[src/rtl/pwm_audio_pkg.sv]
// pwm_audio_pkg: shared scheduler state encoding and sample/duty helpers
package pwm_audio_pkg;
    typedef enum logic [1:0] {IDLE, PRIME, RUN, RAMP} sched_state_t;
    function automatic int mid(input int n);
        return 1 << (n - 1);
    endfunction
    function automatic int sample_to_duty(input int s, input int w, input int n);
        return (s >>> (w - n)) + mid(n);
    endfunction
endpackage

[src/rtl/sample_fifo.sv]
// sample_fifo: synchronous sample buffer with flush and occupancy count
module sample_fifo #(
    parameter int DEPTH = 4,
    parameter int WIDTH = 16
) (
    input  logic                     clk,
    input  logic                     reset_n,
    input  logic                     push,
    input  logic                     pop,
    input  logic                     flush,
    input  logic [WIDTH-1:0]         din,
    output logic [WIDTH-1:0]         dout,
    output logic                     full,
    output logic                     empty,
    output logic [$clog2(DEPTH):0]   count
);
    localparam int AW = $clog2(DEPTH);
    logic [WIDTH-1:0] mem [DEPTH];
    logic [AW-1:0] wr_ptr, rd_ptr;
    logic do_push, do_pop;
    assign full = count == (AW+1)'(DEPTH);
    assign empty = count == '0;
    // a full buffer refuses the push even when a pop frees a slot this cycle
    assign do_push = push && !full && !flush;
    assign do_pop = pop && !empty;
    assign dout = mem[rd_ptr];
    always_ff @(posedge clk)
        if (do_push) mem[wr_ptr] <= din;
    always_ff @(posedge clk or negedge reset_n)
        if (!reset_n) begin
            wr_ptr <= '0;
            rd_ptr <= '0;
            count  <= '0;
        end else if (flush) begin
            wr_ptr <= '0;
            rd_ptr <= '0;
            count  <= '0;
        end else begin
            wr_ptr <= wr_ptr + AW'(do_push);
            rd_ptr <= rd_ptr + AW'(do_pop);
            count  <= count + (AW+1)'(do_push) - (AW+1)'(do_pop);
        end
endmodule

[src/rtl/pwm_sample_scheduler.sv]
// pwm_sample_scheduler: paces signed samples into pwm_audio duty on period boundaries
module pwm_sample_scheduler import pwm_audio_pkg::*; #(
    parameter int N          = 10,
    parameter int W          = 16,
    parameter int PPS        = 2,
    parameter int FIFO_DEPTH = 4,
    parameter int PRIME_LVL  = 2,
    parameter int RAMP_STEP  = 16
) (
    input  logic         clk,
    input  logic         reset_n,
    input  logic         enable,
    input  logic         mute,
    input  logic [W-1:0] s_data,
    input  logic         s_valid,
    output logic         s_ready,
    output logic [N:0]   duty_val,
    output logic         underrun,
    input  logic         clr_underrun,
    output logic [1:0]   state_o
);
    localparam int PW = PPS > 1 ? $clog2(PPS) : 1;
    localparam int CW = $clog2(FIFO_DEPTH) + 1;
    localparam logic [N:0] MID = (N+1)'(mid(N));
    localparam logic [N:0] STEP = (N+1)'(RAMP_STEP);
    sched_state_t state, state_nx;
    logic [N-1:0] pcnt;
    logic [PW-1:0] per_cnt;
    logic [N:0] duty_nx, duty_ramp, head_duty;
    logic [W-1:0] head;
    logic [CW-1:0] count;
    logic period_end, tick, full, empty, pop, flush, primed;
    assign period_end = &pcnt;
    assign tick = period_end && per_cnt == PW'(PPS - 1);
    assign s_ready = !full && state != IDLE;
    assign flush = state == IDLE;
    assign primed = count >= CW'(PRIME_LVL);
    assign head_duty = (N+1)'(sample_to_duty(int'($signed(head)), W, N));
    assign state_o = state;
    // step toward midscale without overshooting it
    assign duty_ramp = duty_val > MID ? (duty_val - MID > STEP ? duty_val - STEP : MID)
                                      : (MID - duty_val > STEP ? duty_val + STEP : MID);
    sample_fifo #(.DEPTH(FIFO_DEPTH), .WIDTH(W)) u_fifo (
        .clk   (clk),
        .reset_n(reset_n),
        .push  (s_valid && s_ready),
        .pop   (pop),
        .flush (flush),
        .din   (s_data),
        .dout  (head),
        .full  (full),
        .empty (empty),
        .count (count)
    );
    always_comb begin
        state_nx = state;
        duty_nx = duty_val;
        pop = 1'b0;
        unique case (state)
            IDLE: begin
                duty_nx = MID;
                if (enable && !mute) state_nx = PRIME;
            end
            PRIME: begin
                duty_nx = MID;
                if (!enable) state_nx = IDLE;
                else if (tick && primed) begin
                    state_nx = RUN;
                    pop = 1'b1;
                    duty_nx = head_duty;
                end
            end
            RUN: begin
                pop = tick;
                if (tick && !empty) duty_nx = head_duty;
                if (mute || !enable) state_nx = RAMP;
            end
            RAMP: begin
                pop = tick;
                duty_nx = duty_ramp;
                if (!enable && duty_val == MID) state_nx = IDLE;
                else if (enable && !mute && tick) begin
                    state_nx = RUN;
                    if (!empty) duty_nx = head_duty;
                end
            end
        endcase
    end
    // duty only changes at period_end so pwm_audio sees it from pcnt==0
    always_ff @(posedge clk or negedge reset_n)
        if (!reset_n) begin
            state    <= IDLE;
            pcnt     <= '0;
            per_cnt  <= '0;
            duty_val <= MID;
            underrun <= 1'b0;
        end else begin
            state <= state_nx;
            pcnt  <= pcnt + N'(1);
            if (period_end) begin
                per_cnt  <= tick ? '0 : per_cnt + PW'(1);
                duty_val <= duty_nx;
            end
            underrun <= (tick && state == RUN && empty) || (underrun && !clr_underrun);
        end
endmodule
[config.mk]
export PLATFORM = asap7
export DESIGN_NAME = pwm_sample_scheduler
export DESIGN_NICKNAME = d
export VERILOG_FILES = /design/src/rtl/pwm_audio_pkg.sv /design/src/rtl/sample_fifo.sv /design/src/rtl/pwm_sample_scheduler.sv
export SDC_FILE = /design/constraint.sdc
export NUM_CORES = 1
export LEC_CHECK = 0
export BUFFER_PORTS_ARGS = -buffer_cell BUFx3_ASAP7_75t_R
export CAP_MARGIN = 20
export CELL_PAD_IN_SITES_DETAIL_PLACEMENT = 1
export CELL_PAD_IN_SITES_GLOBAL_PLACEMENT = 1
export CORE_UTILIZATION = 40
export CORNER = TC
export CTS_CLUSTER_SIZE = 14
export DETAILED_ROUTE_END_ITERATION = 8
export GPL_TIMING_DRIVEN = 0
export PLACE_DENSITY_LB_ADDON = 0.08
export SETUP_SLACK_MARGIN = 50.0
export SYNTH_ARGS = -nofsm -noshare
export SYNTH_HDL_FRONTEND = slang
export SYNTH_SLANG_ARGS = --single-unit
[constraint.sdc]
# times in ps, capacitances in fF
create_clock -name clk -period 650 [get_ports clk]
set_input_delay 65 -clock clk [delete_from_list [all_inputs] [get_ports clk]]
set_output_delay 65 -clock clk [all_outputs]
set_load 2 [all_outputs]
[asap7_excerpts/config.mk]
# From asap7/config.mk (excerpt)
# The design's config.mk overrides what is set with ?=.
export DONT_USE_CELLS          = *x1p*_ASAP7* *xp*_ASAP7*
export DONT_USE_CELLS          += SDF* ICG*
export MIN_ROUTING_LAYER       ?= M2
export MIN_CLK_ROUTING_LAYER   ?= M4
export MAX_ROUTING_LAYER       ?= M7
[asap7_excerpts/tech.lef]
# From asap7/lef/asap7_tech_1x_201209.lef (excerpt)
LAYER M1
  TYPE ROUTING ;
  DIRECTION VERTICAL ;
  PITCH 0.036 ;
  WIDTH 0.018 ;
END M1
LAYER M2
  TYPE ROUTING ;
  DIRECTION HORIZONTAL ;
  WIDTH 0.018 ;
  PITCH 0.045 0.036 ;
END M2
LAYER M3
  TYPE ROUTING ;
  DIRECTION VERTICAL ;
  PITCH 0.036 ;
  WIDTH 0.018 ;
END M3
LAYER M4
  TYPE ROUTING ;
  DIRECTION HORIZONTAL ;
  PITCH 0.048 ;
  WIDTH 0.024 ;
END M4
LAYER M5
  TYPE ROUTING ;
  DIRECTION VERTICAL ;
  PITCH 0.048 ;
  WIDTH 0.024 ;
END M5
LAYER M6
  TYPE ROUTING ;
  DIRECTION HORIZONTAL ;
  PITCH 0.064 ;
  WIDTH 0.032 ;
END M6
LAYER M7
  TYPE ROUTING ;
  DIRECTION VERTICAL ;
  PITCH 0.064 ;
  WIDTH 0.032 ;
  TYPE ROUTING ;
  DIRECTION VERTICAL ;
END M7
# From asap7/lef/asap7sc7p5t_28_R_1x_220121a.lef (excerpt)
SITE asap7sc7p5t
  CLASS CORE ;
  SIZE 0.054 BY 0.270 ;
END asap7sc7p5t
[asap7_excerpts/setRC.tcl]
# From asap7/setRC.tcl (excerpt)
# kohm/um and fF/um, for estimates until the routed wires are extracted.
set_layer_rc -layer M2 -resistance 4.62311E-02 -capacitance 1.84542E-01
set_layer_rc -layer M3 -resistance 3.63251E-02 -capacitance 1.53955E-01
set_layer_rc -layer M4 -resistance 2.03083E-02 -capacitance 1.89434E-01
set_layer_rc -layer M5 -resistance 1.93005E-02 -capacitance 1.71593E-01
set_layer_rc -layer M6 -resistance 1.18619E-02 -capacitance 1.76146E-01
set_layer_rc -layer M7 -resistance 1.25311E-02 -capacitance 1.47030E-01
set_wire_rc -signal -resistance 3.23151E-02 -capacitance 1.73323E-01
set_wire_rc -clock -resistance 5.13971E-02 -capacitance 1.44549E-01
[asap7_excerpts/cells.lib]
/* An excerpt, not the whole library; the values are those that the flow read. Cells: for some kinds
   of gate, the type with the most instances after synthesis of run 1. It also covers part of the
   worst setup path after synthesis of run 1. Delay tables are given for some arcs of that path, cut
   to the rows and columns near its slews and loads. Of an arc's conditions, only those that set its
   delay on the path are kept. Further tables are examples, with their first few index points only.
   Units and nominal conditions, the same in each file, are given once. Everything else is left out.
   */
/* asap7/lib/NLDM/asap7sc7p5t_AO_RVT_TT_nldm_211120.lib.gz */
library (asap7sc7p5t_AO_RVT_TT_nldm_211120) {
  delay_model : table_lookup;
  capacitive_load_unit (1,ff);
  leakage_power_unit : "1pW";
  time_unit : "1ps";
  voltage_unit : "1V";
  nom_temperature : 25;
  nom_voltage : 0.7;
  operating_conditions (PVT_0P7V_25C) {
    process : 1;
    temperature : 25;
    voltage : 0.7;
  }
  lu_table_template (delay_template_7x7_x1) {
    variable_1 : input_net_transition;
    variable_2 : total_output_net_capacitance;
  }
  power_lut_template (power_template_7x7_x1) {
    variable_1 : input_transition_time;
    variable_2 : total_output_net_capacitance;
  }
  cell (AO21x1_ASAP7_75t_R) {
    area : 0.08748;
    leakage_power () {
      value : 121.333;
    }
    pin (Y) {
      direction : output;
      function : "(A1 * A2) + (B)";
      max_capacitance : 46.08;
      internal_power () {
        related_pin : "B";
        when : "(!A1 * !A2)";
        rise_power (power_template_7x7_x1) {
          index_1 ("5, 10, 20");
          index_2 ("0.72, 1.44");
          values ( \
            "0.101072, 0.105126", \
            "0.096912, 0.100737", \
            "0.092836, 0.0960597" \
          );
        }
      }
    }
    pin (A1) {
      direction : input;
      capacitance : 0.556025;
    }
    pin (A2) {
      direction : input;
      capacitance : 0.57002;
    }
    pin (B) {
      direction : input;
      capacitance : 0.570737;
    }
  }
  cell (AO21x2_ASAP7_75t_R) {
    area : 0.10206;
    pin (Y) {
      direction : output;
      function : "(A1 * A2) + (B)";
      max_capacitance : 92.16;
      timing () {
        related_pin : "A2";
        timing_sense : positive_unate;
        timing_type : combinational;
        cell_fall (delay_template_7x7_x1) {
          index_1 ("20, 40");
          index_2 ("1.44, 2.88, 5.76");
          values ( \
            "28.0026, 31.4617, 37.1796", \
            "33.9511, 37.398, 43.0959" \
          );
        }
      }
    }
    pin (A1) {
      direction : input;
      capacitance : 0.556339;
    }
    pin (A2) {
      direction : input;
      capacitance : 0.5718;
    }
    pin (B) {
      direction : input;
      capacitance : 0.572446;
    }
  }
}
/* asap7/lib/NLDM/asap7sc7p5t_INVBUF_RVT_TT_nldm_220122.lib.gz */
library (asap7sc7p5t_INVBUF_RVT_TT_nldm_211120) {
  lu_table_template (delay_template_7x7_x1) {
    variable_1 : input_net_transition;
    variable_2 : total_output_net_capacitance;
  }
  cell (BUFx6f_ASAP7_75t_R) {
    area : 0.1458;
    pin (Y) {
      direction : output;
      function : "A";
      max_capacitance : 184.32;
      timing () {
        related_pin : "A";
        timing_sense : positive_unate;
        timing_type : combinational;
        cell_fall (delay_template_7x7_x1) {
          index_1 ("5, 10, 20");
          index_2 ("5.76, 11.52");
          values ( \
            "18.1043, 21.8641", \
            "19.9362, 23.7036", \
            "23.4789, 27.2467" \
          );
        }
      }
    }
    pin (A) {
      direction : input;
      capacitance : 1.20287;
    }
  }
  cell (INVx1_ASAP7_75t_R) {
    area : 0.04374;
    leakage_power () {
      value : 51.1588;
    }
    pin (Y) {
      direction : output;
      function : "!A";
      max_capacitance : 46.08;
    }
    pin (A) {
      direction : input;
      capacitance : 0.619928;
    }
  }
}
/* asap7/lib/NLDM/asap7sc7p5t_SEQ_RVT_TT_nldm_220123.lib */
library (asap7sc7p5t_SEQ_RVT_TT_nldm_220123) {
  lu_table_template (delay_template_7x7) {
    variable_1 : input_net_transition;
    variable_2 : total_output_net_capacitance;
  }
  power_lut_template (passive_power_template_7x1) {
    variable_1 : input_transition_time;
  }
  cell (DFFASRHQNx1_ASAP7_75t_R) {
    area : 0.37908;
    pin (QN) {
      direction : output;
      function : "IQN";
      max_capacitance : 46.08;
      timing () {
        related_pin : "CLK";
        timing_sense : non_unate;
        timing_type : rising_edge;
        cell_fall (delay_template_7x7) {
          index_1 ("5, 10");
          index_2 ("1.44, 2.88, 5.76");
          values ( \
            "58.133, 67.2161, 80.6453", \
            "59.8579, 68.9454, 82.3745" \
          );
        }
      }
    }
    pin (CLK) {
      direction : input;
      capacitance : 0.462899;
    }
    pin (D) {
      direction : input;
      capacitance : 0.561679;
    }
    pin (RESETN) {
      direction : input;
      capacitance : 0.73979;
    }
    pin (SETN) {
      direction : input;
      capacitance : 1.07945;
    }
    ff (IQN,IQNN) {
      clear : "!SETN";
      clocked_on : "CLK";
      next_state : "!D";
      preset : "!RESETN";
    }
  }
  cell (DFFHQNx1_ASAP7_75t_R) {
    area : 0.2916;
    leakage_power () {
      value : 229.737;
    }
    pin (QN) {
      direction : output;
      function : "IQN";
      max_capacitance : 46.08;
    }
    pin (CLK) {
      direction : input;
      capacitance : 0.474736;
      internal_power () {
        when : "(!D * !QN)";
        fall_power (passive_power_template_7x1) {
          index_1 ("5, 10");
          values ( \
            "0.573837, 0.570405" \
          );
        }
      }
    }
    pin (D) {
      direction : input;
      capacitance : 0.558822;
    }
    ff (IQN,IQNN) {
      clocked_on : "CLK";
      next_state : "!D";
    }
  }
}
/* asap7/lib/NLDM/asap7sc7p5t_SIMPLE_RVT_TT_nldm_211120.lib.gz */
library (asap7sc7p5t_SIMPLE_RVT_TT_nldm_211120) {
  lu_table_template (delay_template_7x7_x1) {
    variable_1 : input_net_transition;
    variable_2 : total_output_net_capacitance;
  }
  cell (AND2x2_ASAP7_75t_R) {
    area : 0.08748;
    pin (Y) {
      direction : output;
      function : "(A * B)";
      max_capacitance : 92.16;
      timing () {
        related_pin : "B";
        timing_sense : positive_unate;
        timing_type : combinational;
        cell_rise (delay_template_7x7_x1) {
          index_1 ("5, 10, 20");
          index_2 ("1.44, 2.88");
          values ( \
            "19.3874, 22.9997", \
            "21.042, 24.6474", \
            "24.0901, 27.6689" \
          );
        }
      }
    }
    pin (A) {
      direction : input;
      capacitance : 0.483326;
    }
    pin (B) {
      direction : input;
      capacitance : 0.526322;
    }
  }
  cell (FAx1_ASAP7_75t_R) {
    area : 0.20412;
    pin (CON) {
      direction : output;
      function : "(!A * !B) + (!A * !CI) + (!B * !CI)";
      max_capacitance : 46.08;
      timing () {
        related_pin : "CI";
        timing_sense : negative_unate;
        timing_type : combinational;
        when : "(!A * B)";
        cell_rise (delay_template_7x7_x1) {
          index_1 ("5, 10, 20");
          index_2 ("0.72, 1.44, 2.88");
          values ( \
            "18.5292, 24.3588, 35.7799", \
            "20.0723, 25.8776, 37.3081", \
            "23.0903, 28.9828, 40.3977" \
          );
        }
      }
    }
    pin (SN) {
      direction : output;
      function : "(A * B * !CI) + (A * !B * CI) + (!A * B * CI) + (!A * !B * !CI)";
      max_capacitance : 46.08;
    }
    pin (A) {
      direction : input;
      capacitance : 1.82696;
    }
    pin (B) {
      direction : input;
      capacitance : 1.99671;
    }
    pin (CI) {
      direction : input;
      capacitance : 1.49446;
    }
  }
  cell (NOR2x1_ASAP7_75t_R) {
    area : 0.08748;
    leakage_power () {
      value : 82.0628;
    }
    pin (Y) {
      direction : output;
      function : "(!A * !B)";
      max_capacitance : 46.08;
    }
    pin (A) {
      direction : input;
      capacitance : 1.00136;
    }
    pin (B) {
      direction : input;
      capacitance : 1.01718;
    }
  }
  cell (OR4x2_ASAP7_75t_R) {
    area : 0.11664;
    pin (Y) {
      direction : output;
      function : "(A) + (B) + (C) + (D)";
      max_capacitance : 92.16;
      timing () {
        related_pin : "D";
        timing_sense : positive_unate;
        timing_type : combinational;
        cell_fall (delay_template_7x7_x1) {
          index_1 ("10, 20, 40");
          index_2 ("2.88, 5.76");
          values ( \
            "51.2015, 58.6112", \
            "53.0483, 60.4721", \
            "56.423, 63.8221" \
          );
        }
      }
    }
    pin (A) {
      direction : input;
      capacitance : 0.594252;
    }
    pin (B) {
      direction : input;
      capacitance : 0.551577;
    }
    pin (C) {
      direction : input;
      capacitance : 0.548324;
    }
    pin (D) {
      direction : input;
      capacitance : 0.565738;
    }
  }
  cell (XNOR2x2_ASAP7_75t_R) {
    area : 0.16038;
    pin (Y) {
      direction : output;
      function : "(A * B) + (!A * !B)";
      max_capacitance : 92.16;
      timing () {
        related_pin : "B";
        timing_sense : negative_unate;
        timing_type : combinational;
        when : "!A";
        cell_rise (delay_template_7x7_x1) {
          index_1 ("10, 20");
          index_2 ("1.44, 2.88, 5.76");
          values ( \
            "29.7374, 33.0178, 39.0257", \
            "32.7222, 36.0274, 42.0367" \
          );
        }
      }
    }
    pin (A) {
      direction : input;
      capacitance : 0.972655;
    }
    pin (B) {
      direction : input;
      capacitance : 0.940348;
    }
  }
}
Yosys cells after proc, flatten, opt, wreduce, memory -nomap -nowiden
Memories as Yosys holds them, arrays and structs flattened.
Cells that the tools add are included.
{ "word_totals": {"out_inout_bits": 15, "n_memories": 1, "ram_bits": 64, "register_bits": 32, "inputBits": 22} }
{ "op_classes": {"order_cmp": 4, "n_eq_ne": 10, "n_reduce_logical": 29, "n_addsub": 11, "n_mux": 26} }
{ "memory_table": {"columns": ["name", "words", "word_bits", "rd", "rd_clocked_by_memory_dff", "write_ports", "line_no", "rtl"], "rows": [
  ["u_fifo.mem", 4, 16, 1, 0, 1, "sample_fifo.sv:18", "logic [WIDTH-1:0] mem [DEPTH];"]
]} }
{ "op_table": {"columns": ["cell", "count"], "rows": [
  ["$mux 11", 9],
  ["$pmux 11 s4", 1],
  ["$gt 11x5->1 const B", 2],
  ["$mux 2", 8],
  ["$logic_and 1x1->1", 14],
  ["$add 10x11->11 const B", 1],
  ["$add 11x5->11 const B", 1],
  ["$eq 11x10->1 const B", 1],
  ["$gt 11x10->1 const B", 1],
  ["$reduce_and 11->1", 1],
  ["$sub 10x11->11 const A", 1],
  ["$sub 11x10->11 const B", 1],
  ["$sub 11x5->11 const B", 1],
  ["$add 10x1->10 const B", 1],
  ["$reduce_and 10->1", 1],
  ["$pmux 2 s4", 1],
  ["$logic_not 1->1", 6],
  ["$ne 2x2->1 const B", 3],
  ["$ne 3x3->1 const B", 2],
  ["$mux 1", 5],
  ["$add 2x1->2", 2],
  ["$eq 2x2->1 const B", 2],
  ["$reduce_and 4->1", 1],
  ["$add 3x1->3", 1],
  ["other kinds (12)", 13]
]} }

Depth between registers and ports, before layout
Gate-level depths: netlist of run 1.
{ "depth": {"depth_word": 9, "ltp_mapped": 10, "mapped_depth_nobuf": 9} }

Cells and area by module
A second synthesis of run 1 with hierarchy kept.
{ "hier_totals": {"hier_cells": 594, "area_unflattened_um2": 75.743} }
{ "modules_own_cells": {"columns": ["module", "cells_each", "area_per_inst_um2", "n_inst"], "rows": [
  ["sample_fifo", 418, 51.292, 1],
  ["pwm_sample_scheduler", 176, 24.451, 1]
]} }

Worst setup path after synthesis of run 1
No wires, ideal clock.
{ "synth_timing": {"path_type": "register to register", "from": "reg pcnt[0]", "to": "reg u_fifo.count[2]", "path_stages_with_launch": 11, "path_slack_ps": 220.2, "t_arrival_ps": 410.9, "synth_period_minus_slack_ps": 429.8, "t_required_ps": 631.1, "n_path_buf": 1, "cell_sequence": "DFFASRHQNx1 > OR4x1 > BUFx6f > OR3x2 > OR4x2 > AO21x2 > AO21x2 > FAx1 > XNOR2x2 > XNOR2x2 > AND2x2"} }
{ "synth_between": {"elab_chain_len": 9} }
{ "synth_rtl": {"columns": ["item", "line_no", "rtl"], "rows": [
  ["from (decl)", "pwm_sample_scheduler.sv:27", "logic [N-1:0] pcnt;"],
  ["from (signal assigned)", "pwm_sample_scheduler.sv:99", "pcnt <= pcnt + N'(1);"],
  ["$reduce_and 10->1 *", "pwm_sample_scheduler.sv:33", "assign period_end = &pcnt;"],
  ["$logic_and 1x1->1 *", "pwm_sample_scheduler.sv:34", "assign tick = period_end && per_cnt == PW'(PPS - 1);"],
  ["$logic_and 1x1->1", "pwm_sample_scheduler.sv:67", "else if (tick && primed) begin"],
  ["$mux 1", "pwm_sample_scheduler.sv:67", null],
  ["$mux 1", "pwm_sample_scheduler.sv:66", "if (!enable) state_nx = IDLE;"],
  ["$pmux 1 s2 *", "pwm_sample_scheduler.sv:59", "unique case (state)"],
  ["$logic_and 1x1->1 *", "sample_fifo.sv:25", "assign do_pop = pop && !empty;"],
  ["$sub 3x1->3 *", "sample_fifo.sv:41", "count <= count + (AW+1)'(do_push) - (AW+1)'(do_pop);"],
  ["$mux 3 *", "sample_fifo.sv:34", "end else if (flush) begin"],
  ["to (signal assigned)", "sample_fifo.sv:41", null],
  ["to (decl)", "sample_fifo.sv:15", "output logic [$clog2(DEPTH):0] count"]
]} }
Mark *: on every way between the ends. The rest lies on a longest branch, timed or not.
A chain may end at the register's enable or synchronous reset.

Worst setup path in the final report of run 1
Same ends and word-level chain as after synthesis.

Use of the excerpt's cells after synthesis of run 1
{ "synth_cells_by_type": {"columns": ["cell_type", "count", "area_um2"], "rows": [
  ["AO21x1", 69, 6.036],
  ["NOR2x1", 48, 4.199],
  ["INVx1", 42, 1.837],
  ["DFFHQNx1", 40, 11.664],
  ["DFFASRHQNx1", 32, 12.131],
  ["AND2x2", 20, 1.750],
  ["XNOR2x2", 9, 1.443],
  ["OR4x2", 2, 0.233],
  ["AO21x2", 2, 0.204],
  ["FAx1", 1, 0.204],
  ["BUFx6f", 1, 0.146],
  ["other types (27)", 160, 16.563],
  ["total", 426, 56.410]
]} }

Worst setup path after synthesis of run 1, arc by arc
No wires, ideal clock.
{ "synth_launch": {"path_type": "register to register", "launch_clk_at_ps": 0.0} }
{ "synth_path_arcs": {"columns": ["cell_type", "arc", "edges", "input_transition_ps", "fanout", "output_load_fF", "cell_delay_ps", "out_arrival_ps"], "rows": [
  ["DFFASRHQNx1", "CLK -> QN", "rise -> fall", 0.0, 5, 3.76, 69.6, 69.6],
  ["OR4x1", "A -> Y", "fall -> fall", 43.7, 1, 1.20, 44.1, 113.7],
  ["BUFx6f", "A -> Y", "fall -> fall", 17.9, 8, 6.61, 23.3, 137.0],
  ["OR3x2", "A -> Y", "fall -> fall", 12.3, 5, 3.60, 40.2, 177.2],
  ["OR4x2", "D -> Y", "fall -> fall", 22.0, 5, 5.51, 60.2, 237.3],
  ["AO21x2", "A2 -> Y", "fall -> fall", 31.8, 3, 2.38, 33.7, 271.1],
  ["AO21x2", "A1 -> Y", "fall -> fall", 14.9, 2, 2.03, 28.7, 299.8],
  ["FAx1", "CI -> CON", "fall -> rise", 13.5, 1, 0.97, 23.2, 323.0],
  ["XNOR2x2", "A -> Y", "rise -> fall", 39.7, 1, 0.84, 41.6, 364.6],
  ["XNOR2x2", "B -> Y", "fall -> rise", 10.4, 1, 0.53, 27.8, 392.4],
  ["AND2x2", "B -> Y", "rise -> rise", 9.1, 1, 0.56, 18.5, 410.9]
]} }
{ "synth_path_end": {"t_arrival_ps": 410.9, "t_required_ps": 631.1, "path_slack_ps": 220.2} }

==> reports/results.ini, run 1 <==
[floorplanning]
start_util_pct = 41.1
die_height_microns = 13.9
die_w_microns = 13.9
ios = 37
die-area_sq_um = 193
num_rows = 43
core_sq_um = 137

[cells_and_area]
nNetsFinal = 522
regArea_sq_um = 23.8
drive_gt1_share_pct = 31.3
area_growth_pct = 15.4
fill_cells = 929
multi_input_area_sq_um = 28.9
n_antenna_cell = 0

[critical_path]
critPathMaxFanout = 8
end_kind = register
start_kind = register
required_ps = 698
crit_arrival_ps = 505
reg2regPathDepth = 10
rrSetupSlack_ps = 193
r2r_start = pcnt[0]
critPathKind = reg2reg
cp-endpoint = u_fifo.count[2]
cp-startpoint = pcnt[0]
r2r_end = u_fifo.count[2]

[power_and_ir_drop]
switching_share_pct = 30.9
powerDensity_mw_per_mm2 = 7600
vdd_drop_max_mv = 2.14
p_int_mw = 0.342
p_sw_mw = 0.153
power_frac_seq_pct = 44.7
power_frac_comb_pct = 33.4
p_leak_nw = 56.0
clkPwrFrac_pct = 21.8

[cts]
cts_setup_buffers = 0
tritoncts = done
h-tree-depth = 3
cts-root-buf = BUFx4
numCtsBuffers = 9
worstSkewPairLatency_ps = 65
cts_sinks = 72
postCtsHoldBufs = 0
cts_resized = 0
clk_pin_slew_ps = 25
clk_path_buf_depth = 2

[synthesis]
synth_top_area_cell = DFFASRHQNx1
ys_ff_latch = 72
synth_ff_type = DFFHQNx1
synth-seq-area-share_pct = 42.2
yosys.cell_count.top_type = AO21x1
synthesis.area_sq_um = 56.4
yosysWarnings = 1
synthTopCellsByCount = 69 x AO21x1, 48 x NOR2x1, 42 x INVx1
ys_types = 38
async_flop_share_pct = 44.4
synthCells = 426
syn_area_per_cell_sq_um = 0.132
synth_top_area_share_pct = 21.5
synth_area_leaders = DFFASRHQNx1 22%, DFFHQNx1 21%, AO21x1 11%, NOR2x1 7.4%, NAND2x1 3.7%

[timing]
hold_viol = 0
final_max_slew_viol_count = 0
max_slew_margin_pct = 68.4
max_freq_mhz = 2190
finalWorstSetupSlack_ps = 193
period_minus_slack_ps = 457
hold_ws_ps = 8.64
fin_worst_skew_ps = 5.12
fin_crit_sh_pct = 70.3
rsz0062_at_grt = false
worstMarginPinSlew_ps = 101
setup_tns_ps = 0
setup_viol = 0

[drt]
firstDrtPassIters = 3
drt-m2-wl_microns = 507
drt_first_iter_violations = 67
viasPerCell = 6.60
drc = 0
via_count = 3892
wl_m4_microns = 55
dr.max_layer_used = M5
ant_nets = 0
wire_per_inst_microns = 1.95
m3_length_microns = 555
drt-total-wl_mm = 1.15

[worst_hold_path]
hold_class = in2async

[grt]
grt_pass1_vias = 3715
overflow = 0
grt_first_pass_wirelength_mm = 1.85
grtUsageTotal_pct = 7.59
grt_max_degree = 33

[flow_run]
maxCapViolations = 0

[placement]
io_buffers = 30
dp_hpwl_microns = 827
gp_congestion = 0.518
place_ws_ps = 197

[status]
status = finished, final reports clean

## area by class of cell
class | instances | area share [%]
Inverter | 43 | 2.91
Multi-Input combinational cell | 286 | 44.3
Timing Repair Buffer | 31 | 4.14
Tap cell | 86 | 3.85
Tie cell | 32 | 2.15
Buffer | 24 | 2.80
Clock buffer | 16 | 3.29
Sequential cell | 72 | 36.5
## how the worst min path moves through the flow
| stage | endpoint | cells past startpoint |
|---|---|---|
| floorplan | duty_val[9] | 0 |
| global placement | underrun | 1 |
| detailed placement | underrun | 1 |
| CTS | underrun | 2 |
| global route | pcnt[7] | 1 |
| finish | pcnt[7] | 1 |
## stage by stage
stage | utilization [%] | power, mW | cell area [sq um] | instances
2_1_floorplan | - | 0.368 | 57.8 | 457
3_3_place_gp | 45.8 | 0.389 | 62.9 | 573
3_5_place_dp | 45.8 | 0.392 | 62.9 | 573
4_1_cts | 47.4 | 0.498 | 65.0 | 589
5_1_grt | 47.4 | 0.513 | 65.1 | 590
6_report | 47.4 | 0.495 | 65.1 | 590
## cell usage in the layout (no fill, tap or decap), drive strengths merged, types with 15 or more instances in the layout
master,count
INV,43
DFFASRHQN,32
AO21,71
OR3,17
OA21,15
TIEHI,32
BUF,71
AND2,20
NAND2,24
OA211,16
DFFHQN,40
NOR2,48
## cell families after synthesis
kind of cell / synth area share [%]
buffers and inverters: 6.59
other: 0.0775
adders and majority gates: 0.362
xor gates and xnor gates: 4.83
AOI/OAI and AO/OA: 22.8
and+or+nand+nor: 23.2
DFF: 42.2
## sequential cells by signal (all words and copies together), names as in the netlist, 2 cells and up
| register | flops |
|---|---|
| u_fifo.wr_ptr | 2 |
| u_fifo.mem | 40 |
| state_o | 2 |
| duty_val | 11 |
| pcnt | 10 |
| u_fifo.count | 3 |
| u_fifo.rd_ptr | 2 |
## critical path, stage by stage, from the launching register on
cell and delay [ps]:
DFFASRHQNx1 80, OR4x1 48, BUFx6f 25, OR3x2 43, OR4x2 63, AO21x2 36
AO21x2 30, FAx1 24, XNOR2x2 42, XNOR2x2 28, AND2x2 19
## per-layer routing
layer  track usage (%)  vias to the layer above
M4                1.66                       29
M1                   -                     1536
M2                17.9                     2201
M5                2.85                        0
M3                14.8                      126
M6                   0                        0
M7                   0                        -
## power groups by stage
| stage | clock network (mW) | logic, mW | registers, mW |
|---|---|---|---|
| after global routing | 0.113 | 0.175 | 0.225 |
| final | 0.108 | 0.165 | 0.221 |
| after floorplan | 0 | 0.145 | 0.223 |
| after global placement | 0 | 0.163 | 0.226 |
| after CTS | 0.110 | 0.166 | 0.222 |
| after detailed placement | 0 | 0.166 | 0.226 |
Note: power is estimated with default switching activity, not from simulation.
==> run 2: changes to the inputs <==
==> constraint.sdc (replaced) <==
# times in ps, capacitances in fF
create_clock -name clk -period 409 [get_ports clk]
set_input_delay 40.9 -clock clk [delete_from_list [all_inputs] [get_ports clk]]
set_output_delay 40.9 -clock clk [all_outputs]
set_load 2 [all_outputs]
==> reports/results.ini, run 2 (synthesis results as in run 1) <==
[power_and_ir_drop]
power_frac_seq_pct = 44.4  ; -0.3 points
p_int_mw = 0.547  ; +60%
p_sw_mw = 0.245  ; +60%
clkPwrFrac_pct = 22.3  ; +0.5 points
power_frac_comb_pct = 33.3  ; about the same
vdd_drop_max_mv = 3.39  ; +58%
powerDensity_mw_per_mm2 = 11700  ; +54%
p_leak_nw = 60.5  ; +7.9%
switching_share_pct = 30.9  ; +0.048 points

[critical_path]
end_kind = register
reg2regPathDepth = 10  ; unchanged
start_kind = register
critPathKind = reg2reg
crit_arrival_ps = 449  ; -56 ps
critPathMaxFanout = 5  ; -3
required_ps = 458  ; -240 ps

[cts]
cts_sinks = 72  ; unchanged
h-tree-depth = 3  ; unchanged
numCtsBuffers = 9  ; unchanged
tritoncts = done
clk_path_buf_depth = 2  ; unchanged
cts-root-buf = BUFx4
worstSkewPairLatency_ps = 65  ; about the same
clk_pin_slew_ps = 23  ; -2 ps

[cells_and_area]
drive_gt1_share_pct = 35.3  ; +3.9 points
utilization_pct = 49.3  ; +1.9 points
nNetsFinal = 552  ; +5.7%
largest_register_ffs = 40  ; unchanged
final_cell_mix = 69 x AO21x1, 48 x NOR2x1, 46 x BUFx3
reg_top3 = u_fifo.mem: 40 flops, duty_val: 11 flops, pcnt: 10 flops
final_common_cell = AO21x1
fill_cells = 954  ; +2.7%
n_antenna_cell = 0  ; unchanged
stdcell_area_sq_um = 67.7  ; +4.0%
area_growth_pct = 20.0
regMostFlops = u_fifo.mem

[drt]
firstDrtPassIters = 3  ; unchanged
drc = 0  ; unchanged
wire_per_inst_microns = 1.88  ; -3.7%
ant_nets = 0  ; unchanged
via_count = 3928  ; +0.92%
drt_first_iter_violations = 46  ; -31%
viasPerCell = 6.35  ; -3.8%
drt-total-wl_mm = 1.16  ; +1.0%

[floorplanning]
num_rows = 43  ; unchanged
die_w_microns = 13.9  ; unchanged
start_util_pct = 41.1  ; unchanged
die-area_sq_um = 193  ; unchanged
die_height_microns = 13.9  ; unchanged
ios = 37  ; unchanged
core_sq_um = 137  ; unchanged

[flow_run]
maxCapViolations = 0  ; unchanged

[grt]
grt_pass1_vias = 3861  ; +3.9%
overflow = 0  ; unchanged
grtUsageTotal_pct = 7.80  ; +0.21 points
grt_first_pass_wirelength_mm = 1.90  ; +2.5%
grt_max_degree = 31  ; -6.1%

[timing]
finalWorstSetupSlack_ps = 9.14  ; -184 ps
max_slew_margin_pct = 69.4  ; +1.1 points
rsz0062_at_grt = true
hold_ws_ps = 11.4  ; +2.72 ps
hold_viol = 0  ; unchanged
fin_worst_skew_ps = 4.37  ; -0.754 ps
fin_crit_sh_pct = 97.8  ; +27 points
worstMarginPinSlew_ps = 97.8  ; -3.41 ps
max_freq_mhz = 2500  ; +14%
setup_viol = 0  ; unchanged
period_minus_slack_ps = 400  ; -57.0 ps
final_max_slew_viol_count = 0  ; unchanged

[placement]
dp_hpwl_microns = 818  ; -1.1%
io_buffers = 30  ; unchanged
placed_cell_area_sq_um = 62.9  ; unchanged
place_ws_ps = -41.3  ; -238 ps
gp_congestion = 0.517  ; -0.21%

[status]
status = finished, final reports clean

[worst_hold_path]
hold_class = in2reg
whs_path_depth = 4

## run 2: cell count changes in the layout (fill, tap and decap cells not counted), sizes merged
cell   previous run  this run
BUF              71        97
INV              43        45
AOI21             4         5
## run 2: power groups by stage
stage | clock network, mW | logic (mW) | registers, mW
finish | 0.177 | 0.263 | 0.352
global route | 0.187 | 0.279 | 0.357
CTS | 0.180 | 0.265 | 0.352
detailed placement | 0 | 0.261 | 0.360
global placement | 0 | 0.259 | 0.359
floorplan | 0 | 0.230 | 0.355
## run 2: routing by layer
layer | up-vias | global-route usage [%] | wire [microns]
M3 | 128 | 15.5 | 563
M7 | - | 0 | 0
M2 | 2177 | 18.0 | 506
M4 | 26 | 2.48 | 62
M1 | 1597 | - | -
M5 | 0 | 2.16 | 28
M6 | 0 | 0 | 0
## run 2: timing repair
action                                  4_1_cts  5_1_grt
endpoints found under the setup margin       12        3
setup buffers                                14        1
gates cloned                                  0        1
pin swaps                                    10        2
endpoints found under the hold margin        62        0
hold buffers                                 15        0
gates resized for setup                       3        0
## run 2: area by class of cell
cell class	count	area (sq um)	share of cell area, %
buffer	24	1.84	2.71
clock buffer	13	2.03	2.99
clock inverter	2	0.175	0.258
inverter	43	1.90	2.80
multi-input combinational	287	29.0	42.9
sequential	72	23.8	35.1
tap	86	2.51	3.70
tie	32	1.40	2.07
timing repair buffer	60	5.03	7.43
## run 2: path summary, 6_finish.rpt
path / startpoint / to / slack [ps]
max in group asynchronous: reset_n / pcnt[6] / 332
hold reg to reg: underrun / underrun / 56
setup reg to reg: pcnt[2] / u_fifo.count[2] / 9
min in group asynchronous: reset_n / pcnt[5] / 14
hold / removal: clr_underrun / underrun / 11
setup / recovery: pcnt[2] / u_fifo.count[2] / 9
## run 2: worst max-delay path, stage by stage (launching register included)
cell         delay (ps)
DFFASRHQNx1          64
OR4x1                46
BUFx6f               22
OR3x2                37
OR4x2                43
AO21x2               28
AO21x2               29
FAx1                 26
XNOR2x2              41
XNOR2x2              28
AND2x2               19
## run 2: through the flow
step	power (mW)	instances	TNS (ps)
2_1_floorplan	0.585	457	-18.8
3_3_place_gp	0.619	573	-36.5
3_5_place_dp	0.621	573	-41.3
4_1_cts	0.798	617	0
5_1_grt	0.823	619	0
6_report	0.792	619	0
==> run 3: changes to the inputs <==
--- a/config.mk
+++ b/config.mk
@@ -11,6 +11,7 @@
 export CELL_PAD_IN_SITES_GLOBAL_PLACEMENT = 1
 export CORE_UTILIZATION = 40
 export CORNER = TC
+export CTS_BUF_LIST = BUFx4_ASAP7_75t_R
 export CTS_CLUSTER_SIZE = 14
 export DETAILED_ROUTE_END_ITERATION = 8
 export GPL_TIMING_DRIVEN = 0
==> reports/results.ini, run 3 (synthesis results as in run 1) <==
[worst_hold_path]
hold_end = underrun
whs_path_depth = 4  ; unchanged
min_from = clr_underrun
hold_class = in2reg

[cts]
clk_path_buf_depth = 2  ; unchanged
numCtsBuffers = 9  ; unchanged
clk_pin_slew_ps = 23  ; about the same
worstSkewPairLatency_ps = 64  ; about the same
cts-root-buf = BUFx4
h-tree-depth = 3  ; unchanged
cts_sinks = 72  ; unchanged
tritoncts = done

[grt]
grtUsageTotal_pct = 7.76  ; -0.033 points
grt_first_pass_wirelength_mm = 1.89  ; -0.21%
grt_pass1_vias = 3860  ; -0.026%
overflow = 0  ; unchanged
grt_max_degree = 31  ; unchanged

[timing]
fin_worst_skew_ps = 4.47  ; +0.0989 ps
max_freq_mhz = 2510  ; +0.18%
setup_viol = 0  ; unchanged
hold_ws_ps = 12.6  ; +1.28 ps
setup_tns_ps = 0  ; unchanged
worstMarginPinSlew_ps = 98.8  ; +0.949 ps
period_minus_slack_ps = 399  ; -0.717 ps
final_max_slew_viol_count = 0  ; unchanged
hold_viol = 0  ; unchanged
fin_crit_sh_pct = 97.6  ; -0.18 points
max_slew_margin_pct = 69.1  ; -0.30 points
rsz0062_at_grt = true

[flow_run]
maxCapViolations = 0  ; unchanged

[drt]
ant_nets = 0  ; unchanged
viasPerCell = 6.34  ; -0.10%
drt-total-wl_mm = 1.16  ; +0.17%
wire_per_inst_microns = 1.88  ; +0.17%
drt_first_iter_violations = 57  ; +24%
firstDrtPassIters = 3  ; unchanged
drc = 0  ; unchanged
via_count = 3924  ; -0.10%

[critical_path]
rrSetupSlack_ps = 10  ; about the same
required_ps = 457  ; about the same
critPathMaxFanout = 5  ; unchanged
r2r_end = u_fifo.count[2]
reg2regPathDepth = 10  ; unchanged
end_kind = register
critPathKind = reg2reg
r2r_start = pcnt[2]
start_kind = register
crit_arrival_ps = 448  ; about the same
cp-startpoint = pcnt[2]

[cells_and_area]
multi_input_area_sq_um = 29.0  ; unchanged
largest_register_ffs = 40  ; unchanged
fill_cells = 958  ; +0.42%
n_antenna_cell = 0  ; unchanged
final_cell_mix = 69 x AO21x1, 48 x NOR2x1, 46 x BUFx3
area_growth_pct = 18.6
final_common_cell = AO21x1
stdcell_area_sq_um = 66.9  ; -1.2%
regMostFlops = u_fifo.mem
regArea_sq_um = 23.8  ; unchanged
drive_gt1_share_pct = 35.3  ; unchanged
fin_cells = 619  ; unchanged
nNetsFinal = 552  ; unchanged
reg_top3 = u_fifo.mem: 40 flops, duty_val: 11 flops, pcnt: 10 flops

[floorplanning]
die-area_sq_um = 193  ; unchanged
core_sq_um = 137  ; unchanged
start_util_pct = 41.1  ; unchanged
ios = 37  ; unchanged
die_height_microns = 13.9  ; unchanged
die_w_microns = 13.9  ; unchanged
num_rows = 43  ; unchanged

[placement]
io_buffers = 30  ; unchanged
dp_hpwl_microns = 818  ; unchanged
placed_cell_area_sq_um = 62.9  ; unchanged
gp_congestion = 0.517  ; unchanged
placed_cells = 573  ; unchanged

[power_and_ir_drop]
powerDensity_mw_per_mm2 = 11000  ; -5.6%
p_leak_nw = 59.1  ; -2.3%
total_power_mw = 0.739  ; -6.7%
vdd_drop_max_mv = 3.34  ; -1.3%

[status]
status = finished, final reports clean

[run 3: cell types whose count changed in the layout (fill, tap and decap cells not counted)]
cell | previous run | this run
INVx2 | 1 | 3
INVx4 | 0 | 2
BUFx4f | 2 | 0
BUFx24 | 2 | 0
[run 3: how the worst max path moves through the flow]
stage	end
global placement	u_fifo.count[2]
global route	u_fifo.count[2]
floorplan	u_fifo.count[2]
CTS	u_fifo.count[2]
finish	u_fifo.count[2]
detailed placement	u_fifo.count[2]
[run 3: layout make-up]
type / instances / share of cell area [%]
Clock inverter: 6 / 0.697
Inverter: 43 / 2.83
Tap cell: 86 / 3.75
Clock buffer: 9 / 1.37
Multi-Input combinational cell: 287 / 43.4
Timing Repair Buffer: 60 / 7.52
Sequential cell: 72 / 35.6
Tie cell: 32 / 2.09
Buffer: 24 / 2.75
[run 3: per-stage QoR]
step           util [%]  setup slack [ps]
2_1_floorplan         -             -18.8
3_3_place_gp       45.8             -36.5
3_5_place_dp       45.8             -41.3
4_1_cts            48.6              10.1
5_1_grt            48.7              3.00
6_report           48.7              9.86
[run 3: critical path, stage by stage (launching register included)]
cell	delay, ps
DFFASRHQNx1	64
OR4x1	46
BUFx6f	22
OR3x2	37
OR4x2	43
AO21x2	28
AO21x2	28
FAx1	26
XNOR2x2	41
XNOR2x2	28
AND2x2	19
[run 3: where the power goes]
part	internal, mW	switching, mW	total (mW)
Combinational	0.145	0.119	0.264
Sequential	0.303	0.0488	0.352
Clock	0.0456	0.0778	0.123
Total	0.493	0.245	0.739
[run 3: layer usage]
metal / vias to the layer above / routed length [microns] / track usage [%]
M1: 1597 / - / -
M2: 2170 / 510 / 18.1
M3: 130 / 562 / 15.5
M4: 27 / 56 / 1.99
M5: 0 / 33 / 2.42
M6: 0 / 0 / 0
M7: - / 0 / 0
[run 3: what timing repair did]
item                                    4_1_cts  5_1_grt
pin swaps                                    10        2
cloned                                        0        1
hold buffers                                 15        0
setup buffers                                14        1
endpoints found under the setup margin       11        3
resized for setup                             3        0
endpoints found under the hold margin        62        0
